File: src/rtl/mem_port_arbiter_if.sv
`default_nettype none
// ============================================================================
// Module   : mem_port_arbiter_if
// Purpose  : Fetch, data and backend signal bundle for the unified memory port.
// Revision : 1.0 - initial release
// ============================================================================
interface mem_port_arbiter_if #(
    parameter int ADDR_W = 32,
    parameter int DATA_W = 32
);
    // Instruction fetch side
    logic              i_req;
    logic [ADDR_W-1:0] i_addr;
    logic              i_kill;
    logic              i_done;
    logic [DATA_W-1:0] i_rdata;
    logic              i_stall;

    // Load/store side
    logic              d_req;
    logic              d_we;
    logic [ADDR_W-1:0] d_addr;
    logic [DATA_W-1:0] d_wdata;
    logic              d_done;
    logic [DATA_W-1:0] d_rdata;
    logic              d_stall;

    // Backend memory side
    logic              mem_valid;
    logic              mem_ready;
    logic              mem_we;
    logic [ADDR_W-1:0] mem_addr;
    logic [DATA_W-1:0] mem_wdata;
    logic              mem_rvalid;
    logic [DATA_W-1:0] mem_rdata;

    // Arbiter view
    modport slave (
        input  i_req, i_addr, i_kill,
        input  d_req, d_we, d_addr, d_wdata,
        input  mem_ready, mem_rvalid, mem_rdata,
        output i_done, i_rdata, i_stall,
        output d_done, d_rdata, d_stall,
        output mem_valid, mem_we, mem_addr, mem_wdata
    );

    // Pipeline + backend view
    modport master (
        output i_req, i_addr, i_kill,
        output d_req, d_we, d_addr, d_wdata,
        output mem_ready, mem_rvalid, mem_rdata,
        input  i_done, i_rdata, i_stall,
        input  d_done, d_rdata, d_stall,
        input  mem_valid, mem_we, mem_addr, mem_wdata
    );
endinterface
`default_nettype wire

File: src/rtl/mem_port_arbiter.sv
`default_nettype none
// ============================================================================
// Module   : mem_port_arbiter
// Purpose  : Shares one variable-latency memory port between fetch and data.
// Revision : 1.0 - initial release
// ============================================================================
module mem_port_arbiter #(
    parameter int ADDR_W       = 32,
    parameter int DATA_W       = 32,
    parameter int STARVE_LIMIT = 4
) (
    input  wire                 clk,
    input  wire                 reset,
    mem_port_arbiter_if.slave   bus
);

    localparam int          CW      = $clog2(STARVE_LIMIT + 1);
    localparam logic [CW-1:0] C_LIMIT = CW'(STARVE_LIMIT);
    localparam logic        OWN_I   = 1'b0;
    localparam logic        OWN_D   = 1'b1;

    typedef enum logic [1:0] {
        ST_IDLE  = 2'd0,
        ST_ISSUE = 2'd1,
        ST_WAIT  = 2'd2
    } state_t;

    state_t              state_q, state_d;
    logic [CW-1:0]       starve_q, starve_d;
    logic                owner_q;
    logic                we_q;
    logic [ADDR_W-1:0]   addr_q;
    logic [DATA_W-1:0]   wdata_q;
    logic                mem_valid_q;
    logic                kill_q;
    logic                i_done_q;
    logic                d_done_q;
    logic [DATA_W-1:0]   i_rdata_q;
    logic [DATA_W-1:0]   d_rdata_q;

    logic w_i_eligible;
    logic w_starved;
    logic w_grant_d;
    logic w_grant_i;
    logic w_accept;
    logic w_complete;
    logic w_kill_now;

    always_comb begin
        w_i_eligible = bus.i_req & ~bus.i_kill;
        w_starved    = w_i_eligible & (starve_q == C_LIMIT);
        w_grant_d    = (state_q == ST_IDLE) & bus.d_req & ~w_starved;
        w_grant_i    = (state_q == ST_IDLE) & w_i_eligible & ~w_grant_d;
        w_accept     = (state_q == ST_ISSUE) & bus.mem_ready;
        // Response may coincide with the accept cycle
        w_complete   = (w_accept | (state_q == ST_WAIT)) & bus.mem_rvalid;
        w_kill_now   = (owner_q == OWN_I) & (state_q != ST_IDLE) & bus.i_kill;
    end

    always_comb begin
        starve_d = starve_q;
        if (!bus.i_req) begin
            starve_d = '0;
        end else if (w_grant_i) begin
            starve_d = '0;
        end else if (w_grant_d && (starve_q != C_LIMIT)) begin
            starve_d = starve_q + 1'b1;
        end
    end

    always_comb begin
        state_d = state_q;
        case (state_q)
            ST_IDLE:  if (w_grant_d || w_grant_i) state_d = ST_ISSUE;
            ST_ISSUE: if (w_complete)             state_d = ST_IDLE;
                      else if (w_accept)          state_d = ST_WAIT;
            ST_WAIT:  if (w_complete)             state_d = ST_IDLE;
            default:                              state_d = ST_IDLE;
        endcase
    end

    always_ff @(posedge clk) begin
        if (reset) begin
            state_q     <= ST_IDLE;
            starve_q    <= '0;
            owner_q     <= OWN_I;
            we_q        <= 1'b0;
            addr_q      <= '0;
            wdata_q     <= '0;
            mem_valid_q <= 1'b0;
            kill_q      <= 1'b0;
            i_done_q    <= 1'b0;
            d_done_q    <= 1'b0;
            i_rdata_q   <= '0;
            d_rdata_q   <= '0;
        end else begin
            state_q  <= state_d;
            starve_q <= starve_d;
            i_done_q <= 1'b0;
            d_done_q <= 1'b0;

            if (w_grant_d) begin
                owner_q     <= OWN_D;
                we_q        <= bus.d_we;
                addr_q      <= bus.d_addr;
                wdata_q     <= bus.d_wdata;
                mem_valid_q <= 1'b1;
            end else if (w_grant_i) begin
                owner_q     <= OWN_I;
                we_q        <= 1'b0;
                addr_q      <= bus.i_addr;
                wdata_q     <= '0;
                mem_valid_q <= 1'b1;
            end

            if (w_accept) begin
                mem_valid_q <= 1'b0;
            end

            if (w_kill_now) begin
                kill_q <= 1'b1;
            end

            // A killed fetch still drains its backend response, silently
            if (w_complete) begin
                kill_q <= 1'b0;
                if (owner_q == OWN_D) begin
                    d_done_q <= 1'b1;
                    if (!we_q) begin
                        d_rdata_q <= bus.mem_rdata;
                    end
                end else if (!(kill_q || bus.i_kill)) begin
                    i_done_q  <= 1'b1;
                    i_rdata_q <= bus.mem_rdata;
                end
            end
        end
    end

    assign bus.mem_valid = mem_valid_q;
    assign bus.mem_we    = we_q;
    assign bus.mem_addr  = addr_q;
    assign bus.mem_wdata = wdata_q;
    assign bus.i_done    = i_done_q;
    assign bus.i_rdata   = i_rdata_q;
    assign bus.d_done    = d_done_q;
    assign bus.d_rdata   = d_rdata_q;
    assign bus.i_stall   = bus.i_req & ~i_done_q;
    assign bus.d_stall   = bus.d_req & ~d_done_q;

endmodule
`default_nettype wire

File: src/flat_wrapper.sv
// flat-port wrapper written by rule: the top's interface ports become plain ports
module mem_port_arbiter_flat 
#(
    parameter int ADDR_W       = 32,
    parameter int DATA_W       = 32,
    parameter int STARVE_LIMIT = 4
)
  (clk, reset, bus_i_req, bus_i_addr, bus_i_kill, bus_d_req, bus_d_we, bus_d_addr, bus_d_wdata, bus_mem_ready, bus_mem_rvalid, bus_mem_rdata, bus_i_done, bus_i_rdata, bus_i_stall, bus_d_done, bus_d_rdata, bus_d_stall, bus_mem_valid, bus_mem_we, bus_mem_addr, bus_mem_wdata);
  mem_port_arbiter_if #(.ADDR_W(ADDR_W), .DATA_W(DATA_W)) bus_i ();
  input  wire clk;
  input  wire reset;
  input wire logic [$bits(bus_i.i_req)-1:0] bus_i_req;
  input wire logic [$bits(bus_i.i_addr)-1:0] bus_i_addr;
  input wire logic [$bits(bus_i.i_kill)-1:0] bus_i_kill;
  input wire logic [$bits(bus_i.d_req)-1:0] bus_d_req;
  input wire logic [$bits(bus_i.d_we)-1:0] bus_d_we;
  input wire logic [$bits(bus_i.d_addr)-1:0] bus_d_addr;
  input wire logic [$bits(bus_i.d_wdata)-1:0] bus_d_wdata;
  input wire logic [$bits(bus_i.mem_ready)-1:0] bus_mem_ready;
  input wire logic [$bits(bus_i.mem_rvalid)-1:0] bus_mem_rvalid;
  input wire logic [$bits(bus_i.mem_rdata)-1:0] bus_mem_rdata;
  output wire logic [$bits(bus_i.i_done)-1:0] bus_i_done;
  output wire logic [$bits(bus_i.i_rdata)-1:0] bus_i_rdata;
  output wire logic [$bits(bus_i.i_stall)-1:0] bus_i_stall;
  output wire logic [$bits(bus_i.d_done)-1:0] bus_d_done;
  output wire logic [$bits(bus_i.d_rdata)-1:0] bus_d_rdata;
  output wire logic [$bits(bus_i.d_stall)-1:0] bus_d_stall;
  output wire logic [$bits(bus_i.mem_valid)-1:0] bus_mem_valid;
  output wire logic [$bits(bus_i.mem_we)-1:0] bus_mem_we;
  output wire logic [$bits(bus_i.mem_addr)-1:0] bus_mem_addr;
  output wire logic [$bits(bus_i.mem_wdata)-1:0] bus_mem_wdata;
  assign bus_i.i_req = bus_i_req;
  assign bus_i.i_addr = bus_i_addr;
  assign bus_i.i_kill = bus_i_kill;
  assign bus_i.d_req = bus_d_req;
  assign bus_i.d_we = bus_d_we;
  assign bus_i.d_addr = bus_d_addr;
  assign bus_i.d_wdata = bus_d_wdata;
  assign bus_i.mem_ready = bus_mem_ready;
  assign bus_i.mem_rvalid = bus_mem_rvalid;
  assign bus_i.mem_rdata = bus_mem_rdata;
  assign bus_i_done = bus_i.i_done;
  assign bus_i_rdata = bus_i.i_rdata;
  assign bus_i_stall = bus_i.i_stall;
  assign bus_d_done = bus_i.d_done;
  assign bus_d_rdata = bus_i.d_rdata;
  assign bus_d_stall = bus_i.d_stall;
  assign bus_mem_valid = bus_i.mem_valid;
  assign bus_mem_we = bus_i.mem_we;
  assign bus_mem_addr = bus_i.mem_addr;
  assign bus_mem_wdata = bus_i.mem_wdata;
  mem_port_arbiter #(.ADDR_W(ADDR_W), .DATA_W(DATA_W), .STARVE_LIMIT(STARVE_LIMIT)) u_core (.clk(clk), .reset(reset), .bus(bus_i));
endmodule
File: config.mk
export PLATFORM = asap7
export DESIGN_NAME = mem_port_arbiter_flat
export DESIGN_NICKNAME = d
export VERILOG_FILES = /design/src/rtl/mem_port_arbiter_if.sv /design/src/rtl/mem_port_arbiter.sv /design/src/flat_wrapper.sv
export SDC_FILE = /design/constraint.sdc
export NUM_CORES = 1
export LEC_CHECK = 0
export ABC_AREA = 1
export BUFFER_PORTS_ARGS = -buffer_cell BUFx4_ASAP7_75t_R
export CORE_UTILIZATION = 31
export CORNER = TC
export CTS_BUF_LIST = BUFx2_ASAP7_75t_R BUFx4_ASAP7_75t_R BUFx8_ASAP7_75t_R
export DETAILED_ROUTE_END_ITERATION = 8
export PLACE_DENSITY_LB_ADDON = 0.05
export REMOVE_ABC_BUFFERS = 1
export SLEW_MARGIN = 5
export SYNTH_ARGS = -nofsm -noshare
export SYNTH_HDL_FRONTEND = slang
export SYNTH_SLANG_ARGS = --single-unit
File: constraint.sdc
# times in ps, capacitances in fF
create_clock -name clk -period 720 [get_ports clk]
set_input_delay 36 -clock clk [delete_from_list [all_inputs] [get_ports clk]]
set_output_delay 36 -clock clk [all_outputs]
set_load 1 [all_outputs]
==> results of run 1 <==
[cells in the mapped netlist, drive strengths merged]
cell | number | area (um2)
AND2 | 6 | 0.525
AND3 | 5 | 0.437
AOI21 | 164 | 19.1
BUF | 63 | 5.38
DFFHQN | 139 | 40.5
INV | 148 | 6.52
NAND2 | 104 | 9.10
NAND3 | 66 | 10.6
NOR2 | 9 | 0.787
NOR3 | 2 | 0.321
OA21 | 6 | 0.612
OA211 | 1 | 0.117
OAI21 | 98 | 11.4
OR3 | 1 | 0.0875
XOR2 | 2 | 0.321
[final cells by class]
type	count	area, um2	share of cell area
Inverter	148	6.55	0.0428
Multi-Input combinational cell	464	53.5	0.350
Clock inverter	1	0.0583	0.000381
Tap cell	136	3.97	0.0259
Timing Repair Buffer	484	43.9	0.287
Clock buffer	27	4.45	0.0291
Sequential cell	139	40.5	0.265
[logic make-up after synthesis]
family	after synthesis	share of synthesized area
buffers and inverters	211	0.112
AND/OR/NAND/NOR	193	0.206
XOR/XNOR	2	0.00303
flip-flops	139	0.383
AO/OA/AOI/OAI	269	0.296
[worst min path at each step]
stage | startpoint | end | slack, ps | depth (start not counted)
final | bus_i_addr[8] | u_core.bus.mem_addr[8] | 6 | 4
after global placement | u_core.bus.d_rdata[8] | u_core.bus.d_rdata[8] | 62 | 3
after global routing | bus_d_we | u_core.bus.mem_we | 0.09 | 4
after CTS | bus_d_wdata[28] | u_core.bus.mem_wdata[28] | 0.02 | 4
after detailed placement | u_core.bus.d_rdata[15] | u_core.bus.d_rdata[15] | 63 | 3
after floorplan | reset | u_core.bus.d_rdata[0] | 31 | 1
[critical path, cell delays in order (launching register included)]
cell and delay, ps:
DFFHQNx1 64, INVx1 19, OR3x1 19, BUFx3 67, INVx2 120, NAND3x1 62
AOI21x1 17
[per-layer routing]
metal,vias to the layer above,share of wire
M7,-,0
M3,386,0.49
M5,0,0.064
M6,0,0
M2,4373,0.37
M1,3462,-
M4,189,0.074
[what timing repair did]
action / CTS / global route
hold buffers: 171 / 33
setup buffers: 0 / 0
endpoints found under the hold margin: 129 / 33
[power by group through the flow]
stage          registers, mW  clock network [mW]  logic [mW]
5_1_grt                0.253               0.211       0.182
4_1_cts                0.253               0.204       0.171
3_3_place_gp           0.261                   0       0.151
2_1_floorplan          0.260                   0      0.0925
6_report               0.253               0.199       0.173
3_5_place_dp           0.261                   0       0.151
[flip-flops by register name, summed over array words and instances (netlist names)]
register / flops
u_core.owner_q: 1
u_core.kill_q: 1
u_core.bus.mem_wdata: 32
u_core.starve_q: 3
u_core.bus.i_rdata: 32
u_core.bus.mem_we: 1
u_core.bus.d_done: 1
u_core.bus.d_rdata: 32
u_core.bus.mem_addr: 32
u_core.bus.mem_valid: 1
u_core.state_q: 2
u_core.bus.i_done: 1
==> flow_metrics.env, run 1 <==
export IMPL_timing_final_ws_setup_ps=317
export IMPL_fillers=1759
export IMPL_total_power_uw=625
export IMPL_viasPerCell=6.01
export IMPL_start_kind="flip-flop"
export IMPL_nNetsFinal=1390
export IMPL_cts_tree="built"
export IMPL_max_clock_path_buffers=2
export IMPL_synth_avg_cell_area_um2=0.130
export IMPL_drv_cap=0
export IMPL_cts_buffers=17
export IMPL_drt_m2_wl_um=1030
export IMPL_m4_length_um=204
export IMPL_routabilityCongestion=0.540
export IMPL_p_leak_nw=143
export IMPL_ir_drop_mv=1.39
export IMPL_finalWirelength_um=2760
export IMPL_worst_pin_slew_ps=273
export IMPL_cts_num_sinks=139
export IMPL_layout_commonest_cell="BUFx4"
export IMPL_stdcell_area_um2=153
export IMPL_holdWs_ps=5.64
export IMPL_rr_worst_depth=6
export IMPL_grt_busiest_layer="M2"
export IMPL_relSlewSlack=0.146
export IMPL_gr_usage_m3=0.164
export IMPL_swShare=0.289
export IMPL_remaining_drc_errors=0
export IMPL_setup_violations=0
export IMPL_area_growth_pct=44.4
export IMPL_timing_rr_end="u_core.bus.i_rdata[10]"
export IMPL_cts_resized=0
export IMPL_drt_first_pass_iters=4
export IMPL_synth_seq_cells=139
export IMPL_post_route_min_period_ps=403
export IMPL_path_clk_slew_ps=16
export IMPL_crit_end="u_core.bus.i_rdata[10]"
export IMPL_grt_pass1_wl_um=4260
export IMPL_ys_warn_count=1
export IMPL_dp_hpwl_um=1850
export IMPL_finalMaxSlewViolations=0
export IMPL_hold_violations=0
export IMPL_wl_m3_um=1350
export IMPL_wire_per_inst_um=1.97
export IMPL_die_w_um=20.5
export IMPL_cellPowerDensity_nw_per_um2=4080
export IMPL_grt_pass1_vias=8318
export IMPL_htree_levels=4
export IMPL_intPower_uw=444
export IMPL_dpl_instance_area_um2=133
export IMPL_num_vias=8410
export IMPL_p_switching_uw=181
export IMPL_clock_latency_ps=79
export IMPL_place_ws_ps=327
export IMPL_drt_antenna_violating_nets=0
export IMPL_rows=68
export IMPL_grt_max_degree=68
export IMPL_rsz0062_at_grt="no"
export IMPL_final_core_util=0.452
export IMPL_grtUsagem2=0.167
export IMPL_status="finished clean"
export IMPL_combPwrFrac=0.276
export IMPL_cp_startpoint="u_core.owner_q"
export IMPL_fin_skew_ps=4.06
export IMPL_critPathKind="flip-flop to flip-flop"
export IMPL_drtIter0Drc=89
export IMPL_coreArea_um2=338
export IMPL_die_area_um2=419
export IMPL_yosysSeqAreaShare=0.383
export IMPL_critPathRequiredTime_ps=788
export IMPL_grt_usage=0.0818
export IMPL_ys_types=19
export IMPL_hold_class="primary input to flip-flop"
export IMPL_io_pins=270
export IMPL_dieHeight_um=20.5
export IMPL_synth_cells=814
export IMPL_worst_path_max_fanout=33
export IMPL_drive_above_1_share=0.421
export IMPL_fin_tns_setup_ps=0
export IMPL_fmax_ghz=2.48
export IMPL_layout_common_cells="BUFx4, BUFx2, AOI21x1, INVx1, DFFHQNx1"
export IMPL_crit_arrival_ps=471
export IMPL_gr_total_overflow=0
export IMPL_synth_area_um2=106
export IMPL_r2r_start="u_core.owner_q"
export IMPL_pwr_share_clk=0.319
export IMPL_placedCellCount=1166
export IMPL_post_route_period_util=0.560
export IMPL_num_antenna_cells=0
export IMPL_cts_root_buffer="BUFx4"
export IMPL_grt_m4_usage=0.0312
export IMPL_finalNonFillerCells=1399
export IMPL_start_util=0.313
export IMPL_port_buffers=269
export IMPL_p_seq_frac=0.405
export IMPL_rrSetupSlack_ps=317
export IMPL_cp_end_kind="flip-flop"
Note: power is estimated with default switching activity, not from simulation.
==> inputs of run 2 (changes only) <==
- clock period: 720 -> 330 ps (I/O delays scaled with it)
==> flow_metrics.env, run 2 (synthesis gave the netlist of run 1 again) <==
export IMPL_status="finished clean"
export IMPL_cts_root_buffer="BUFx4"
export IMPL_area_growth_pct=57.4
export IMPL_nNetsFinal=1574
export IMPL_timing_rr_end="u_core.bus.mem_addr[6]"
export IMPL_holdWs_ps=4.12
export IMPL_hold_violations=0
export IMPL_intPower_uw=973
export IMPL_relSlewSlack=0.412
export IMPL_layout_commonest_cell="BUFx2"
export IMPL_swShare=0.302
export IMPL_fin_tns_setup_ps=0
export IMPL_cpLargestDelayFamily="simple AND/OR/NAND/NOR gates"
export IMPL_fin_skew_ps=5.48
export IMPL_htree_levels=4
export IMPL_hold_path_depth=5
export IMPL_r2r_start="u_core.state_q[1]"
export IMPL_post_route_min_period_ps=316
export IMPL_start_kind="flip-flop"
export IMPL_cts_buffers=17
export IMPL_cellPowerDensity_nw_per_um2=8360
export IMPL_cp_end_kind="flip-flop"
export IMPL_critPathKind="flip-flop to flip-flop"
export IMPL_final_core_util=0.493
export IMPL_rsz0062_at_grt="no"
export IMPL_setup_violations=0
export IMPL_grt_usage=0.0835
export IMPL_viasPerCell=5.80
export IMPL_worstPathCellList="NAND2x1 -> NOR2x1 -> NOR2x1 -> BUFx6f -> AOI21x1 -> BUFx2 -> AOI21x1 -> BUFx2"
export IMPL_cp_slowest_stage_delay_ps=73
export IMPL_wl_m3_um=1420
export IMPL_dp_hpwl_um=1980
export IMPL_drt_first_pass_iters=4
export IMPL_start_util=0.313
export IMPL_p_seq_frac=0.396
export IMPL_grt_pass1_vias=8827
export IMPL_worst_path_max_fanout=9
export IMPL_pwr_share_clk=0.296
export IMPL_path_clk_slew_ps=18
export IMPL_p_switching_uw=421
export IMPL_crit_arrival_ps=382
export IMPL_dieHeight_um=20.5
export IMPL_rrSetupSlack_ps=14
export IMPL_drt_antenna_violating_nets=0
export IMPL_crit_buf_inv=3
export IMPL_finalNonFillerCells=1586
export IMPL_m4_length_um=208
export IMPL_post_cts_setup_buffers=0
export IMPL_layout_common_cells="BUFx2, BUFx4, AOI21x1, INVx1, DFFHQNx1"
export IMPL_drt_m2_wl_um=1040
export IMPL_remaining_drc_errors=0
export IMPL_io_pins=270
export IMPL_cts_num_sinks=139
export IMPL_clock_latency_ps=80
export IMPL_worst_path_stages=8
export IMPL_fmax_ghz=3.16
export IMPL_grt_pass1_wl_um=4340
export IMPL_cp_slowest_cell="DFFHQNx1"
export IMPL_port_buffers=269
export IMPL_gr_total_overflow=0
export IMPL_p_leak_nw=158
export IMPL_hold_class="primary input to flip-flop"
export IMPL_finalMaxSlewViolations=0
export IMPL_num_vias=9200
export IMPL_wire_per_inst_um=1.81
export IMPL_ir_drop_mv=3.11
export IMPL_routabilityCongestion=0.540
export IMPL_cts_tree="built"
export IMPL_placedCellCount=1185
export IMPL_drtIter0Drc=100
export IMPL_coreArea_um2=338
export IMPL_grt_max_degree=66
export IMPL_cts_resized=0
export IMPL_drive_above_1_share=0.496
export IMPL_rows=68
export IMPL_worst_pin_slew_ps=188
export IMPL_rr_worst_depth=8
export IMPL_combPwrFrac=0.309
export IMPL_drv_cap=0
export IMPL_hold_end="u_core.bus.mem_addr[11]"
export IMPL_die_w_um=20.5
export IMPL_critPathRequiredTime_ps=396
export IMPL_max_clock_path_buffers=2
export IMPL_finalWirelength_um=2870
export IMPL_hold_buffers=244
export IMPL_post_route_period_util=0.958
export IMPL_die_area_um2=419
export IMPL_num_antenna_cells=0
export IMPL_cp_startpoint="u_core.state_q[1]"
export IMPL_timing_hold_worst_start="bus_i_addr[11]"
==> run 2: cell count changes in the layout (fill, tap and decap cells not counted), sizes merged <==
cell  change
INV       +7
BUF     +180
==> run 2: worst max-delay path by stage <==
stage	to	slack, ps
4_1_cts	u_core.bus.mem_addr[6]	15
3_5_place_dp	u_core.bus.mem_addr[27]	40
2_1_floorplan	u_core.kill_q	-235
3_3_place_gp	u_core.bus.mem_addr[27]	45
6_report	u_core.bus.mem_addr[6]	14
5_1_grt	u_core.bus.mem_addr[6]	0.5
==> run 2: power groups by stage <==
stage / logic (mW) / registers, mW / clock network [mW]
2_1_floorplan: 0.202 / 0.568 / 0
3_3_place_gp: 0.343 / 0.568 / 0
3_5_place_dp: 0.342 / 0.568 / 0
4_1_cts: 0.407 / 0.552 / 0.420
5_1_grt: 0.453 / 0.552 / 0.437
6_report: 0.430 / 0.551 / 0.412
==> run 2: worst min-delay path, stage by stage <==
cell,delay (ps)
BUFx2,15
BUFx4,25
NAND2x1,14
AOI21x1,11
BUFx2,18
==> run 2: per-stage QoR <==
step | worst slack [ps] | total power [mW] | area (um2)
6_report | 14.0 | 1.39 | 167
5_1_grt | 0.523 | 1.44 | 167
4_1_cts | 15.3 | 1.38 | 158
3_5_place_dp | 40.3 | 0.910 | 135
3_3_place_gp | 44.6 | 0.911 | 135
2_1_floorplan | -235 | 0.770 | 101
==> run 2: final cells by class <==
class                           count  area, um2
Clock buffer                       23       3.75
Clock inverter                      8      0.510
Fill cell                        1862        171
Inverter                          148       6.55
Multi-Input combinational cell    464       53.5
Sequential cell                   139       40.5
Tap cell                          136       3.97
Timing Repair Buffer              668       58.0
==> run 2: layer usage <==
metal	global-route usage	share of wire	vias up
M2	0.169	0.36	4749
M6	0	0	0
M5	0.0366	0.067	0
M1	-	-	3833
M3	0.168	0.50	434
M7	0	0	-
M4	0.0345	0.073	184
==> inputs of run 3 (changes only) <==
- ABC_AREA: 1 -> not set
==> flow_metrics.env, run 3 <==
export IMPL_cts_buffers=17
export IMPL_synth_area_um2=84.0
export IMPL_start_kind="flip-flop"
export IMPL_setup_violations=0
export IMPL_synth_cells=620
export IMPL_ys_types=26
export IMPL_synth_area_leaders="DFFHQNx1, AO22x2, OA211x2"
export IMPL_yosysSeqAreaShare=0.482
export IMPL_io_pins=270
export IMPL_ir_drop_mv=3.37
export IMPL_fmax_ghz=3.47
export IMPL_hold_violations=0
export IMPL_cts_root_buffer="BUFx4"
export IMPL_drt_antenna_violating_nets=0
export IMPL_nNetsFinal=1274
export IMPL_p_leak_nw=139
export IMPL_cts_tree="built"
export IMPL_crit_arrival_ps=353
export IMPL_coreArea_um2=266
export IMPL_grt_usage=0.0787
export IMPL_synth_avg_cell_area_um2=0.136
export IMPL_path_clk_slew_ps=17
export IMPL_critPathRequiredTime_ps=395
export IMPL_rrSetupSlack_ps=42
export IMPL_finalWirelength_um=2220
export IMPL_cp_end_kind="flip-flop"
export IMPL_cellPowerDensity_nw_per_um2=9030
export IMPL_dieHeight_um=18.5
export IMPL_relSlewSlack=0.561
export IMPL_rows=60
export IMPL_viasPerCell=5.80
export IMPL_yosysMostFrequentCell="INVx1"
export IMPL_layout_common_cells="BUFx4, BUFx2, INVx1, DFFHQNx1, NAND2x1"
export IMPL_fin_skew_ps=4.19
export IMPL_worst_path_max_fanout=34
export IMPL_post_route_min_period_ps=288
export IMPL_cts_resized=0
export IMPL_drv_cap=0
export IMPL_synth_top_cell_by_area="DFFHQNx1"
export IMPL_remaining_drc_errors=0
export IMPL_drive_above_1_share=0.623
export IMPL_wire_per_inst_um=1.75
export IMPL_num_vias=7366
export IMPL_routabilityCongestion=0.548
export IMPL_clock_latency_ps=77
export IMPL_gr_total_overflow=0
export IMPL_area_growth_pct=60.0
export IMPL_num_antenna_cells=0
export IMPL_post_route_period_util=0.873
export IMPL_grt_pass1_vias=7296
export IMPL_seq_area_um2=40.5
export IMPL_r2r_start="u_core.state_q[0]"
export IMPL_cts_num_sinks=139
export IMPL_port_buffers=269
export IMPL_layout_commonest_cell="BUFx4"
export IMPL_finalMaxSlewViolations=0
export IMPL_die_w_um=18.5
export IMPL_synth_seq_cells=139
export IMPL_rr_worst_depth=4
export IMPL_drt_first_pass_iters=4
export IMPL_rsz0062_at_grt="no"
export IMPL_ys_warn_count=1
export IMPL_stdcell_area_um2=135
export IMPL_hold_class="primary input to flip-flop"
export IMPL_drtIter0Drc=109
export IMPL_fillers=1406
export IMPL_synth_top_cell_area_share=0.482
export IMPL_dp_hpwl_um=1540
export IMPL_fin_tns_setup_ps=0
export IMPL_die_area_um2=341
export IMPL_ys_flop_type="DFFHQNx1"
export IMPL_crit_end="u_core.bus.mem_wdata[3]"
export IMPL_start_util=0.316
export IMPL_synth_commonest_cells="INVx1, DFFHQNx1, NAND2x1"
export IMPL_grt_max_degree=67
export IMPL_multi_input_area_um2=32.1
export IMPL_htree_levels=4
export IMPL_critPathKind="flip-flop to flip-flop"
export IMPL_timing_rr_end="u_core.bus.mem_wdata[3]"
export IMPL_async_flop_share=0
export IMPL_max_clock_path_buffers=2
export IMPL_worst_pin_slew_ps=140
export IMPL_grt_pass1_wl_um=3490
export IMPL_status="finished clean"
export IMPL_dpl_instance_area_um2=111
export IMPL_cp_startpoint="u_core.state_q[0]"
==> run 3: changes by cell type after synthesis, sizes merged, moves of 3 or more <==
cell / delta
AOI21: -164
INV: -6
OA21: -5
BUF: -19
NAND2: -33
OAI21: -98
NOR2: -6
OA211: +67
AND3: +33
NAND3: -66
OR3: +3
AO21: +35
AO22: +65
==> run 3: routing by layer <==
| metal | routed length (um) | track usage | vias to the layer above |
|---|---|---|---|
| M1 | - | - | 3072 |
| M2 | 860 | 0.166 | 3728 |
| M3 | 956 | 0.141 | 427 |
| M4 | 267 | 0.0475 | 139 |
| M5 | 139 | 0.0359 | 0 |
| M6 | 0 | 0 | 0 |
| M7 | 0 | 0 | - |
==> run 3: final cells by class <==
class | count | area share
repair buffers | 543 | 0.355
flip-flops and latches | 139 | 0.301
multi-input cells | 295 | 0.239
inverters | 142 | 0.0463
well taps | 120 | 0.0260
clock buffers | 18 | 0.0221
clock inverters | 13 | 0.0103
==> run 3: power breakdown <==
| group | internal, mW | switching, mW |
|---|---|---|
| clock network | 0.191 | 0.208 |
| registers | 0.540 | 0.0114 |
| logic | 0.170 | 0.0945 |
| total | 0.901 | 0.314 |
==> run 3: logic make-up after synthesis <==
family	synth area share
flip-flops	0.482
AO/OA/AOI/OAI	0.252
AND/OR/NAND/NOR	0.128
XOR/XNOR	0.00191
buffers and inverters	0.136
==> run 3: worst min path at each step <==
stage                        start                      end  slack [ps]  cells after the start
finish                   bus_i_req       u_core.starve_q[1]           4                      4
global route             bus_i_req       u_core.starve_q[1]           2                      4
CTS                 bus_i_addr[19]  u_core.bus.mem_addr[19]         -19                      3
detailed placement  bus_mem_rvalid        u_core.state_q[1]          39                      2
global placement    bus_mem_rvalid        u_core.state_q[1]          40                      2
floorplan                    reset        u_core.state_q[1]          12                      1
==> run 3: worst max-delay path, stage by stage (launching register included) <==
cell,delay [ps]
DFFHQNx1,73
AND3x1,55
AND3x2,86
AO22x2,37
BUFx2,17
==> run 3: stage by stage <==
step,util,std cells,total power [mW],hold slack (ps),setup slack [ps]
2_1_floorplan,-,576,0.666,12.2,-1.41
3_5_place_dp,0.417,974,0.773,39.1,55.8
4_1_cts,0.488,1207,1.21,-18.5,44.3
6_report,0.506,1270,1.21,4.36,42.1
5_1_grt,0.506,1270,1.25,2.13,31.0
3_3_place_gp,0.417,974,0.772,39.6,56.4
==> run 3: what timing repair did <==
action / 4_1_cts / 5_1_grt
hold endpoints to repair: 136 / 25
hold buffers: 202 / 63
setup buffers: 0 / 0
